==> config.mk <==
export PLATFORM = asap7
export DESIGN_NAME = gol_loader
export DESIGN_NICKNAME = d
export VERILOG_FILES = /design/src/rtl/gol_pkg.sv /design/src/rtl/gol_loader.sv
export SDC_FILE = /design/constraint.sdc
export NUM_CORES = 1
export LEC_CHECK = 0
export ABC_AREA = 1
export BUFFER_PORTS_ARGS = -buffer_cell BUFx3_ASAP7_75t_R
export CORE_UTILIZATION = 56
export CORNER = BC
export CTS_CLUSTER_SIZE = 20
export DETAILED_ROUTE_END_ITERATION = 6
export GPL_TIMING_DRIVEN = 0
export PLACE_DENSITY = 0.81
export SETUP_SLACK_MARGIN = 20.0
export SYNTH_ARGS = -nofsm -noshare
export SYNTH_HDL_FRONTEND = slang
export SYNTH_SLANG_ARGS = --single-unit
==> constraint.sdc <==
# times in ps, capacitances in fF
create_clock -name clk -period 210 [get_ports clk]
set_input_delay 42 -clock clk [delete_from_list [all_inputs] [get_ports clk]]
set_output_delay 42 -clock clk [all_outputs]
set_load 2 [all_outputs]
==> src/rtl/gol_pkg.sv <==
// gol_pkg: shared sizes and types for the 3x3 Game of Life front end.
// Imported by the loader and by anything that talks to the grid.
package gol_pkg;

  localparam int GOL_ROWS = 3;
  localparam int GOL_COLS = 3;

  typedef enum logic [1:0] {
    LOAD,
    INIT,
    RUN,
    REPORT
  } gol_loader_state_t;

  typedef logic [GOL_ROWS-1:0][GOL_COLS-1:0] gol_board_t;

endpackage

==> src/rtl/gol_loader.sv <==
// gol_loader: serial seed writer, initialise strobe and snapshot capture
// for the Game of Life grid.
module gol_loader
  import gol_pkg::*;
#(
  parameter int ROWS  = GOL_ROWS,
  parameter int COLS  = GOL_COLS,
  parameter int GENS  = 4,
  parameter int CNT_W = 8
) (
  input  logic                       clk,
  input  logic                       reset,
  input  logic                       bit_in,
  input  logic                       bit_valid,
  output logic                       bit_ready,
  input  logic [ROWS-1:0][COLS-1:0]  board_in,
  output logic [ROWS-1:0][COLS-1:0]  grid_in,
  output logic                       initialise,
  output logic [ROWS-1:0][COLS-1:0]  snap,
  output logic                       snap_valid,
  input  logic                       snap_ready,
  output logic                       busy
);

  localparam int RW = (ROWS > 1) ? $clog2(ROWS) : 1;
  localparam int CW = (COLS > 1) ? $clog2(COLS) : 1;

  localparam logic [RW-1:0]    ROW_LAST = RW'(ROWS - 1);
  localparam logic [CW-1:0]    COL_LAST = CW'(COLS - 1);
  localparam logic [CNT_W-1:0] GEN_LAST = CNT_W'(GENS);

  if (GENS < 0 || GENS >= (1 << CNT_W)) begin : g_bad_gens
    $error("gol_loader: GENS must lie in [0, 2**CNT_W)");
  end

  gol_loader_state_t r_state;
  gol_loader_state_t w_next;

  logic [RW-1:0]    r_row;
  logic [CW-1:0]    r_col;
  logic [CNT_W-1:0] r_gen;
  logic             r_snap_valid;

  logic w_take;
  logic w_last_bit;
  logic w_gen_done;

  assign w_take     = bit_ready && bit_valid;
  assign w_last_bit = (r_row == ROW_LAST) && (r_col == COL_LAST);
  assign w_gen_done = (r_gen == GEN_LAST);
  assign busy       = (r_state != LOAD);
  assign snap_valid = r_snap_valid;

  always_ff @(posedge clk or posedge reset) begin
    if (reset) begin
      r_state <= LOAD;
    end else begin
      r_state <= w_next;
    end
  end

  always_comb begin
    w_next     = r_state;
    bit_ready  = 1'b0;
    initialise = 1'b0;
    unique case (r_state)
      LOAD: begin
        bit_ready = 1'b1;
        if (bit_valid && w_last_bit) begin
          w_next = INIT;
        end
      end
      INIT: begin
        initialise = 1'b1;
        w_next     = RUN;
      end
      RUN: begin
        if (w_gen_done) begin
          w_next = REPORT;
        end
      end
      REPORT: begin
        if (r_snap_valid && snap_ready) begin
          w_next = LOAD;
        end
      end
    endcase
  end

  // Row/column pair walks the board row-major, one cell per transfer.
  always_ff @(posedge clk or posedge reset) begin
    if (reset) begin
      r_row <= '0;
      r_col <= '0;
      grid_in <= '0;
    end else if (w_take) begin
      grid_in[r_row][r_col] <= bit_in;
      if (r_col == COL_LAST) begin
        r_col <= '0;
        r_row <= (r_row == ROW_LAST) ? '0 : r_row + 1'b1;
      end else begin
        r_col <= r_col + 1'b1;
      end
    end
  end

  // r_gen tracks which generation board_in currently shows.
  always_ff @(posedge clk or posedge reset) begin
    if (reset) begin
      r_gen        <= '0;
      snap         <= '0;
      r_snap_valid <= 1'b0;
    end else begin
      if (r_state == INIT) begin
        r_gen <= '0;
      end
      if (r_state == RUN) begin
        if (w_gen_done) begin
          snap         <= board_in;
          r_snap_valid <= 1'b1;
        end else begin
          r_gen <= r_gen + 1'b1;
        end
      end
      if (r_state == REPORT && snap_ready) begin
        r_snap_valid <= 1'b0;
      end
    end
  end

endmodule

* After elaboration in Yosys (flattened, before gate mapping) *
Cells that the tools add are included.

storage, ports and cells
  register bits = 33
  bits of input ports = 14
  output and inout port bits = 22
  word-level logic and storage cells = 61

cells by class
  add/subtract/negate cells = 3
  $lt $le $gt $ge = 4
  equality and inequality tests = 9
  multiplexer cells = 19
  reduce and logical (&&, ||, !) cells = 15

operator list
  kind                   number
  $mux W8                3
  $mux W2                5
  $bwmux W9              1
  $add A8 B1 Y8 const B  1
  $eq A2 B2 Y1 const B   4
  $eq A8 B3 Y1 const B   1
  $pmux W2 S4            1
  $logic_and A1 B1 Y1    7
  $demux W3 S2           1
  $lt A2 B3 Y1 const B   2
  $mux W1                6
  $ne A2 B2 Y1 const B   3
  $reduce_and A2 Y1      3
  $reduce_bool A2 Y1     3
  $add A2 B1 Y2 const B  2
  $ge A2 B1 Y1 const B   2
  $mux W3                1
  $reduce_and A3 Y1      1
  $demux W1 S2           1
  $eq A2 B1 Y1 const B   1
  $logic_not A2 Y1       1

* Depth between registers and ports, before layout *
Gate-level depths: netlist of run 1.

  word-level depth = 7
  mapped depth = 7

* Worst setup path before layout of run 1 *
No wires, ideal clock.

  path kind = reg2reg
  start point = reg r_state[0]
  end point = reg r_gen[4]
  arrival time = 155.9 ps
  slack = 39.5 ps
  stages on the path, launching flop included = 7
  buffers on the path = 0
  clock period less this slack = 170.5 ps
  path through = DFFASRHQNx1 > INVx5 > NOR2x2 > INVx1 > NOR2x1 > NAND2x1 > AND2x2

on the way
  longest elaborated chain between the ends = 4
  elaborated cells between the ends (all ways) = 5

RTL lines
  item                    line               text
  from (decl)             gol_loader.sv:36   gol_loader_state_t r_state;
  from (signal assigned)  gol_loader.sv:58   r_state <= w_next;
  $eq A2 B1 Y1            gol_loader.sv:114  if (r_state == INIT) begin
  $mux W8                 gol_loader.sv:114
  $mux W8                 gol_loader.sv:118  if (w_gen_done) begin
  $mux W8 (*)             gol_loader.sv:117  if (r_state == RUN) begin
  to (signal assigned)    gol_loader.sv:122  r_gen <= r_gen + 1'b1;
  to (decl)               gol_loader.sv:41   logic [CNT_W-1:0] r_gen;

Mark *: on every way between the ends. The rest lies on a longest branch, timed or not.
A chain may end at the register's enable or synchronous reset.

* Worst setup path in the final report of run 1 *
  start point = reg r_state[1]
  end point = out bit_ready

on the way
  longest elaborated chain between the ends = 2

RTL lines
  item              line              text
  $logic_not A2 Y1  gol_loader.sv:66  unique case (r_state)
  $mux W1           gol_loader.sv:66
  to (decl)         gol_loader.sv:15  output logic bit_ready,

No other way between the ends.

==> impl_metrics.csv, run 1 <==
group,metric,value,unit
run_status,status,"finished, final reports clean",
setup_path,crit_chain,"BUFx3 > AND2x2 > BUFx3",
power_and_ir_drop,total_leakage_power,17.4,nW
timing,finalHoldViolCount,0,
floorplan,die_h,8.97,microns
logic_synthesis,netlist_area,27.2,sq um
floorplan,ios,36,
global_routing,grt_pass1_vias,1717,
route,route.detailed.drc,0,
power_and_ir_drop,sw_frac_of_total,0.428,
floorplan,die_area,80.5,sq um
timing,clock_skew,3.51,ps
clock_tree,cts_buffer_depth,2,
setup_path,worstPathRequired,168,ps
power_and_ir_drop,p_seq_frac,0.344,
clock_tree,cts_made_buffers,5,
global_routing,grt_start_max_net_pins,34,
route,wl_m2,165,microns
clock_tree,ctsHoldBuffers,0,
finish,fillers,253,
timing,fin_crit_sh,0.880,
setup_path,start_kind,"flip-flop",
finish,antenna_cells,0,
logic_synthesis,syn_inst,202,
finish,fin_nets,295,
timing,setup_ws,25.2,ps
global_routing,grt_usage,0.0733,
setup_path,crit_fanout,3,
power_and_ir_drop,p_int,683,uW
timing,rsz0062_at_grt,"false",
setup_path,path_common_cell,"BUFx3",
clock_tree,clock-sinks,33,
route,wire_per_inst,1.28,microns
power_and_ir_drop,p_sw,511,uW
timing,slew_viol_final,0,
logic_synthesis,yosys.area.top_type_share,0.460,
floorplan,rows,25,
logic_synthesis,ys_warn_count,1,
logic_synthesis,synthTopCellsByCount,"46 x INVx1, 33 x DFFASRHQNx1, 27 x NAND2x1, 22 x NOR2x1, 18 x OAI21x1",
floorplan,fp.dieW,8.97,microns
logic_synthesis,synthFlopType,"DFFASRHQNx1",
worst_hold_path,hold_class,"primary input to flip-flop",
setup_path,crit_type,"flip-flop to output pin",
logic_synthesis,ys_types,23,
setup_path,slowest_delay,50,ps
finish,final_cells,332,
logic_synthesis,synth.area.top_cells,"DFFASRHQNx1 46%, NAND2x1 8.7%, OAI21x1 7.7%",
job,max_cap_violations,0,
route,via_count,1762,
placement,dpl.hpwl,329,microns
logic_synthesis,postSynth.asyncResetShare,1.00,
finish,syn2layout_area_growth,25.9,%
route,antenna_left,0,
timing,fin_hold_ws,12.2,ps
power_and_ir_drop,cellPowerDensity,34900,nW/um^2
logic_synthesis,ys_ff_latch,33,
logic_synthesis,synthMostInstantiatedCell,"INVx1",
route,first_iter_violations,30,
setup_path,crit_slowest_cell,"DFFASRHQNx1",
route,wl_m4,39,microns
global_routing,grt_overflow,0,
finish,drive_gt1_frac,0.270,
finish,seqCellArea,12.5,sq um
route,vias_per_cell,5.31,
timing,relSlewSlack,0.386,
timing,finalSetupViolations,0,
clock_tree,cts_tree,"built",
finish,multiInputGateArea,12.1,sq um
timing,fmax,5410,MHz
clock_tree,clk_latency,37,ps
global_routing,grt_pass1_wl,735,microns
clock_tree,cts_root_buf,"BUFx2",
logic_synthesis,yosysSeqAreaShare,0.460,
timing,tns,0,ps
finish,final_cell_area,34.3,sq um
power_and_ir_drop,ir_drop,6.66,mV
setup_path,cp-end-kind,"output pin",
power_and_ir_drop,power_frac_clock,0.105,
route,drt_wl_total,424,microns
setup_path,crit_arrival,143,ps
floorplan,initial_core_util,0.583,
route,firstDrtPassIters,2,
floorplan,core_area,46.7,sq um
clock_tree,htreeDepth,2,
placement,pre_cts_slack,31.4,ps
logic_synthesis,avgSynthCellArea,0.135,sq um
power_and_ir_drop,pwr-share-comb,0.551,
timing,tightest_slew,196,ps
placement,post-place-cells,319,
placement,io_buffers,35,
clock_tree,clk_pin_slew,22,ps
placement,place_area,33.1,sq um
timing,layout_min_cycle_time,185,ps
route,routed-wl-m3,202,microns
placement,globalplace.congestion,0.512,
logic_synthesis,synth.largest_area_cell,"DFFASRHQNx1",
## critical path: cells and delay by family (launching register included)
kind	cells	cell delay, ps
DFF	1	50
and+or+nand+nor	1	19
buffers and inverters	2	36
## layout by cell type (no fill, tap or decap)
cell type and instances:
AND3x1 4, BUFx6f 1, AO21x1 9, OAI21x1 18
NOR2x1 21, OA21x2 4, INVx1 46, NAND2x2 6
DFFASRHQNx1 33, BUFx3 39, OR4x1 4, AOI211x1 1
BUFx2 8, AND2x2 6, BUFx12f 1, TIEHIx1 33
NAND2x1 27, OR2x2 1, XOR2x2 1, AOI21x1 3
NOR2x2 4, INVx2 4, NAND3x1 4, AO22x1 1
INVx5 1, NOR3x1 2
## through the flow
step | utilization | power (mW)
floorplan | - | 0.886
global placement | 0.710 | 1.04
detailed placement | 0.710 | 1.04
CTS | 0.729 | 1.19
global route | 0.734 | 1.24
finish | 0.734 | 1.19
## routing by layer
metal | share of wire | track usage | vias to the layer above
M1 | - | - | 733
M2 | 0.39 | 0.158 | 931
M3 | 0.48 | 0.139 | 75
M4 | 0.092 | 0.0346 | 23
M5 | 0.040 | 0.0291 | 0
M6 | 0 | 0 | 0
M7 | 0 | 0 | -
## cell families (layout without fill, tap and decap cells)
family / after synthesis / in the layout / synth area share
xor gates and xnor gates: 1 / 1 / 0.00589
DFF: 33 / 33 / 0.460
and+or+nand+nor: 79 / 79 / 0.292
AOI/OAI and AO/OA: 36 / 36 / 0.145
buffers and inverters: 52 / 100 / 0.0959
other: 1 / 33 / 0.00161
## power by group through the flow
stage / Clock, mW / Sequential (mW) / Combinational (mW)
finish: 0.125 / 0.411 / 0.658
global route: 0.134 / 0.417 / 0.690
CTS: 0.128 / 0.412 / 0.647
detailed placement: 0 / 0.437 / 0.606
global placement: 0 / 0.435 / 0.601
floorplan: 0 / 0.429 / 0.457
## layout make-up
class | count | share of cell area
sequential | 33 | 0.365
multi-input combinational | 116 | 0.353
timing repair buffer | 40 | 0.104
inverter | 51 | 0.0685
tap | 50 | 0.0426
tie | 33 | 0.0421
clock buffer | 8 | 0.0170
buffer | 1 | 0.00766
## path summary, 6_finish.rpt
path | from | to | slack, ps | cells past startpoint
worst max-delay path | r_state[1]$_DFFE_PP0P_ | bit_ready | 25 | 3
worst min-delay path | board_in[3] | snap[3]$_DFFE_PP0P_ | 12 | 3
worst max register to register | r_state[0]$_DFFE_PP0P_ | r_gen[4]$_DFF_PP0_ | 32 | 8
worst min register to register | snap_valid$_DFFE_PP0P_ | snap_valid$_DFFE_PP0P_ | 39 | 1
max in group asynchronous | reset | r_gen[7]$_DFF_PP0_ | 130 | 2
min in group asynchronous | reset | grid_in[2]$_DFFE_PP0P_ | 53 | 2
## flip-flops by register name, summed over array words and instances, names as in the netlist
name,cells
r_row,2
r_gen,8
snap_valid,1
snap,9
grid_in,9
r_col,2
r_state,2
## timing repair
item                                    CTS  global route
pin swaps                                 0             0
setup buffers                             3             2
endpoints found under the setup margin    3             3
endpoints found under the hold margin     0             0
gates resized for setup                   0             1
Note: power is estimated with default switching activity, not from simulation.
==> inputs of run 2 (changes only) <==
==> constraint.sdc (replaced) <==
# times in ps, capacitances in fF
create_clock -name clk -period 210 [get_ports clk]
set_input_delay 21 -clock clk [delete_from_list [all_inputs] [get_ports clk]]
set_output_delay 21 -clock clk [all_outputs]
set_load 2 [all_outputs]
==> run 2 against run 1 <==
Global-route usage up 0.38 points. Worst setup slack gained 12 ps. Power decreased by 0.72%. Non-clock buffer count grew 10.
==> impl_metrics.csv, run 2 (synthesized netlist as in run 1, its figures left out) <==
group,metric,value,unit
run_status,status,"finished, final reports clean",
clock_tree,cts_root_buf,"BUFx2",
setup_path,crit_fanout,6,
setup_path,cp-end-kind,"output pin",
placement,place_area,33.1,sq um
setup_path,crit_slowest_cell,"DFFASRHQNx1",
timing,finalHoldViolCount,0,
worst_hold_path,hold_end,"snap[3]$_DFFE_PP0P_",
floorplan,core_area,46.7,sq um
timing,tightest_slew,198,ps
timing,fmax,5780,MHz
floorplan,ios,36,
floorplan,initial_core_util,0.583,
setup_path,worstPathRequired,189,ps
finish,post-route-util,0.748,
setup_path,r2r_start,"r_state[1]$_DFFE_PP0P_",
floorplan,fp.dieW,8.97,microns
worst_hold_path,min_from,"board_in[3]",
floorplan,die_h,8.97,microns
placement,io_buffers,35,
finish,syn2layout_area_growth,28.3,%
worst_hold_path,hold_class,"primary input to flip-flop",
placement,globalplace.congestion,0.512,
setup_path,crit_type,"flip-flop to output pin",
global_routing,grt_pass1_vias,1781,
power_and_ir_drop,power,1.19,mW
route,wire_per_inst,1.30,microns
clock_tree,clk_latency,37,ps
route,firstDrtPassIters,2,
finish,reg_top3,"grid_in: 9 flops, snap: 9 flops, r_gen: 8 flops",
setup_path,slowest_delay,52,ps
finish,layout_commonest_cell,"INVx1",
setup_path,reg2regPathDepth,8,
job,max_cap_violations,0,
floorplan,rows,25,
timing,clock_skew,3.11,ps
clock_tree,cts_made_buffers,5,
finish,drive_gt1_frac,0.291,
timing,slew_viol_final,0,
global_routing,grt_usage,0.0770,
finish,fin_nets,305,
timing,fin_crit_sh,0.824,
route,drt_wl_total,444,microns
timing,finalSetupViolations,0,
setup_path,start_kind,"flip-flop",
timing,fin_hold_ws,3.22,ps
route,wl_m4,39,microns
clock_tree,htreeDepth,2,
timing,relSlewSlack,0.381,
clock_tree,cts_buffer_depth,2,
setup_path,timing.rr.end,"grid_in[5]$_DFFE_PP0P_",
finish,layout_common_cells,"46 x INVx1, 37 x BUFx3, 33 x DFFASRHQNx1, 33 x TIEHIx1, 27 x NAND2x1",
timing,layout_min_cycle_time,173,ps
route,antenna_left,0,
route,route.detailed.drc,0,
power_and_ir_drop,ir_drop,7.06,mV
timing,rsz0062_at_grt,"false",
timing,tns,0,ps
route,vias_per_cell,5.37,
global_routing,grt_start_max_net_pins,34,
setup_path,crit_chain,"INVx2 > NOR2x1 > BUFx3",
clock_tree,clk_pin_slew,22,ps
placement,dpl.hpwl,329,microns
power_and_ir_drop,cellPowerDensity,34000,nW/um^2
route,first_iter_violations,39,
finish,antenna_cells,0,
global_routing,grt_pass1_wl,771,microns
power_and_ir_drop,total_leakage_power,17.7,nW
finish,final_cell_area,34.9,sq um
worst_hold_path,holdPathStages,4,
setup_path,reg2reg_slack,38,ps
setup_path,crit_arrival,152,ps
route,routed-wl-m3,221,microns
clock_tree,clock-sinks,33,
route,wl_m2,164,microns
route,via_count,1835,
clock_tree,cts_tree,"built",
global_routing,grt_overflow,0,
floorplan,die_area,80.5,sq um
## run 2: changes by cell type in the layout (fill, tap and decap cells not counted)
cell,delta
BUFx2,+12
NOR2x2,-1
NOR2x1,+1
BUFx3,-2
## run 2: timing repair
action / in CTS / in global routing
resized for setup: 0 / 0
hold buffers: 11 / 1
endpoints found under the setup margin: 1 / 0
setup buffers: 3 / 0
endpoints found under the hold margin: 12 / 2
## run 2: per-stage QoR
step,worst slack [ps],std cells
CTS,37.1,341
detailed placement,31.4,319
finish,37.1,342
global placement,32.0,319
floorplan,39.5,234
global route,29.9,342
## run 2: critical path, delay by kind of cell, from the launching register on
kind	cells	cell delay, ps
simple gates	1	25
buf+inv	2	36
flops	1	52
## run 2: layer usage
metal / share of wire / track usage
M2: 0.37 / 0.159
M3: 0.50 / 0.153
M4: 0.088 / 0.0341
M5: 0.043 / 0.0313
M6: 0 / 0
M7: 0 / 0
## run 2: power breakdown
part	internal, mW	leakage [nW]	switching, mW	total, mW
registers	0.351	3.79	0.0627	0.414
logic	0.275	13.6	0.370	0.645
clock network	0.0501	0.348	0.0761	0.126
## run 2: how the worst max path moves through the flow
stage,startpoint,endpoint,slack [ps],cells after the start
2_1_floorplan,r_state[0]$_DFFE_PP0P_,r_gen[4]$_DFF_PP0_,39,6
3_3_place_gp,r_state[0]$_DFFE_PP0P_,r_gen[4]$_DFF_PP0_,32,6
3_5_place_dp,r_state[0]$_DFFE_PP0P_,r_gen[4]$_DFF_PP0_,31,6
4_1_cts,r_state[1]$_DFFE_PP0P_,initialise,37,3
5_1_grt,r_state[1]$_DFFE_PP0P_,initialise,30,3
6_report,r_state[1]$_DFFE_PP0P_,initialise,37,3
## run 2: area by class of cell
class / count / area [sq um]
plain buffers: 1 / 0.262
clock buffers: 8 / 0.583
fillers: 242 / 11.8
inverters: 51 / 2.35
multi-input cells: 116 / 12.0
flip-flops and latches: 33 / 12.5
well taps: 50 / 1.46
tie cells: 33 / 1.44
repair buffers: 50 / 4.26
==> inputs of run 3 (changes only) <==
clock period = 170 ps   (was 210 ps; I/O delays follow)
==> run 3 against run 2 <==
Sequential share of layout area down 4.3 points. Power up 42%. Register-to-register slack got worse by 29 ps. Routed wire length increased by 21%. Sequential cell count did not move. Hold slack better by 0.32 ps. Final cell count increased by 13%. Clock skew barely moved. First-iteration DRC count decreased by 36%. Largest power group unchanged.
==> impl_metrics.csv, run 3 (synthesized netlist as in run 1, its figures left out) <==
group,metric,value,unit
power_and_ir_drop,pwr-share-comb,0.600,
power_and_ir_drop,cellPowerDensity,42400,nW/um^2
setup_path,cp-end-kind,"flip-flop",
setup_path,reg2regPathDepth,6,
route,vias_per_cell,5.46,
global_routing,grt_start_max_net_pins,34,
finish,seqCellArea,12.5,sq um
floorplan,ios,36,
placement,globalplace.congestion,0.512,
clock_tree,cts_root_buf,"BUFx2",
clock_tree,clock-sinks,33,
placement,place_area,33.3,sq um
clock_tree,cts_buffer_depth,2,
setup_path,crit_arrival,185,ps
timing,finalSetupViolations,0,
clock_tree,cts_made_buffers,5,
clock_tree,clk_latency,37,ps
floorplan,die_area,80.5,sq um
floorplan,core_area,46.7,sq um
setup_path,crit_type,"flip-flop to flip-flop",
power_and_ir_drop,p_sw,705,uW
power_and_ir_drop,power_frac_clock,0.099,
floorplan,die_h,8.97,microns
timing,layout_min_cycle_time,161,ps
route,antenna_left,0,
placement,dpl.hpwl,329,microns
clock_tree,clk_pin_slew,21,ps
setup_path,r2r_start,"r_state[1]$_DFFE_PP0P_",
setup_path,worstPathRequired,194,ps
route,wire_per_inst,1.39,microns
finish,final_cells,386,
route,wl_m4,48,microns
placement,io_buffers,35,
timing,slew_viol_final,0,
global_routing,grt_usage,0.0895,
run_status,status,"finished, final reports clean",
setup_path,startpoint,"r_state[1]$_DFFE_PP0P_",
route,via_count,2108,
finish,syn2layout_area_growth,45.9,%
timing,relSlewSlack,0.366,
setup_path,crit_fanout,8,
timing,tightest_slew,203,ps
worst_hold_path,hold_class,"primary input to flip-flop",
route,first_iter_violations,25,
floorplan,initial_core_util,0.583,
power_and_ir_drop,ir_drop,10.7,mV
timing,rsz0062_at_grt,"true",
finish,reg_top3,"grid_in: 9 flops, snap: 9 flops, r_gen: 8 flops",
job,max_cap_violations,0,
route,drt_wl_total,537,microns
power_and_ir_drop,sw_frac_of_total,0.419,
finish,drive_gt1_frac,0.417,
power_and_ir_drop,p_seq_frac,0.301,
setup_path,crit_end,"grid_in[7]$_DFFE_PP0P_",
power_and_ir_drop,total_leakage_power,23.1,nW
setup_path,start_kind,"flip-flop",
route,routed-wl-m3,288,microns
finish,layout_commonest_cell,"BUFx3",
timing,fmax,6220,MHz
finish,final_cell_area,39.7,sq um
setup_path,reg2reg_slack,9,ps
route,firstDrtPassIters,2,
placement,post-place-cells,319,
clock_tree,htreeDepth,2,
global_routing,grt_pass1_wl,890,microns
finish,fin_nets,350,
route,route.detailed.drc,0,
finish,fillers,203,
clock_tree,cts_tree,"built",
timing,finalHoldViolCount,0,
timing,fin_crit_sh,0.945,
power_and_ir_drop,p_int,977,uW
finish,multiInputGateArea,12.8,sq um
route,wl_m2,181,microns
setup_path,timing.rr.end,"grid_in[7]$_DFFE_PP0P_",
finish,antenna_cells,0,
floorplan,rows,25,
timing,clock_skew,3.08,ps
finish,layout_common_cells,"67 x BUFx3, 44 x INVx1, 33 x DFFASRHQNx1, 33 x TIEHIx1, 27 x BUFx2",
global_routing,grt_pass1_vias,2101,
global_routing,grt_overflow,0,
floorplan,fp.dieW,8.97,microns
[run 3: layer usage]
metal  track usage  part of all wire
M6               0                 0
M4          0.0320             0.089
M2           0.177              0.34
M5          0.0330             0.032
M7               0                 0
M3           0.193              0.54
[run 3: how the worst min path moves through the flow]
stage                start                   end  slack, ps  depth (start not counted)
2_1_floorplan  board_in[0]   snap[0]$_DFFE_PP0P_         18                          2
3_3_place_gp   board_in[2]   snap[2]$_DFFE_PP0P_         29                          3
3_5_place_dp   board_in[5]   snap[5]$_DFFE_PP0P_         29                          3
4_1_cts          bit_valid  r_col[1]$_DFFE_PP0P_          2                          3
5_1_grt          bit_valid  r_col[0]$_DFFE_PP0P_          2                          3
6_report         bit_valid  r_col[1]$_DFFE_PP0P_          4                          3
[run 3: repair_timing]
item | 4_1_cts | 5_1_grt
pin swaps | 21 | 22
gates cloned | 2 | 0
setup endpoints to repair | 34 | 35
gates resized for setup | 10 | 5
hold buffers | 21 | 0
setup buffers | 28 | 9
endpoints found under the hold margin | 13 | 0
[run 3: area by class of cell]
| type | instances | share of cell area |
|---|---|---|
| tap | 50 | 0.0367 |
| tie | 33 | 0.0364 |
| buffer | 1 | 0.00661 |
| inverter | 51 | 0.0602 |
| timing repair buffer | 94 | 0.208 |
| multi-input combinational | 117 | 0.322 |
| clock buffer | 7 | 0.0154 |
| sequential | 33 | 0.315 |
[run 3: through the flow]
step | setup slack (ps) | TNS [ps] | util | hold slack [ps] | total power [mW]
4_1_cts | 8.52 | 0 | 0.828 | 1.87 | 1.63
6_report | 9.33 | 0 | 0.851 | 3.55 | 1.68
5_1_grt | 5.71 | 0 | 0.851 | 1.97 | 1.74
3_5_place_dp | -3.10 | -23.4 | 0.713 | 29.2 | 1.30
3_3_place_gp | -2.27 | -20.6 | 0.713 | 29.0 | 1.29
2_1_floorplan | 2.60 | 0 | - | 17.7 | 1.10
[run 3: power groups by stage]
stage	clock, mW	combinational [mW]	sequential, mW
detailed placement	0	0.756	0.540
global route	0.175	1.05	0.513
finish	0.166	1.01	0.507
global placement	0	0.750	0.537
CTS	0.168	0.958	0.505
floorplan	0	0.572	0.530
[run 3: worst max-delay path: stages (launching register included)]
cell and delay, ps:
DFFASRHQNx1 52, BUFx3 21, AND2x4 16, NAND2x2 16, NOR2x1 13, AO21x1 18
NAND2x1 8
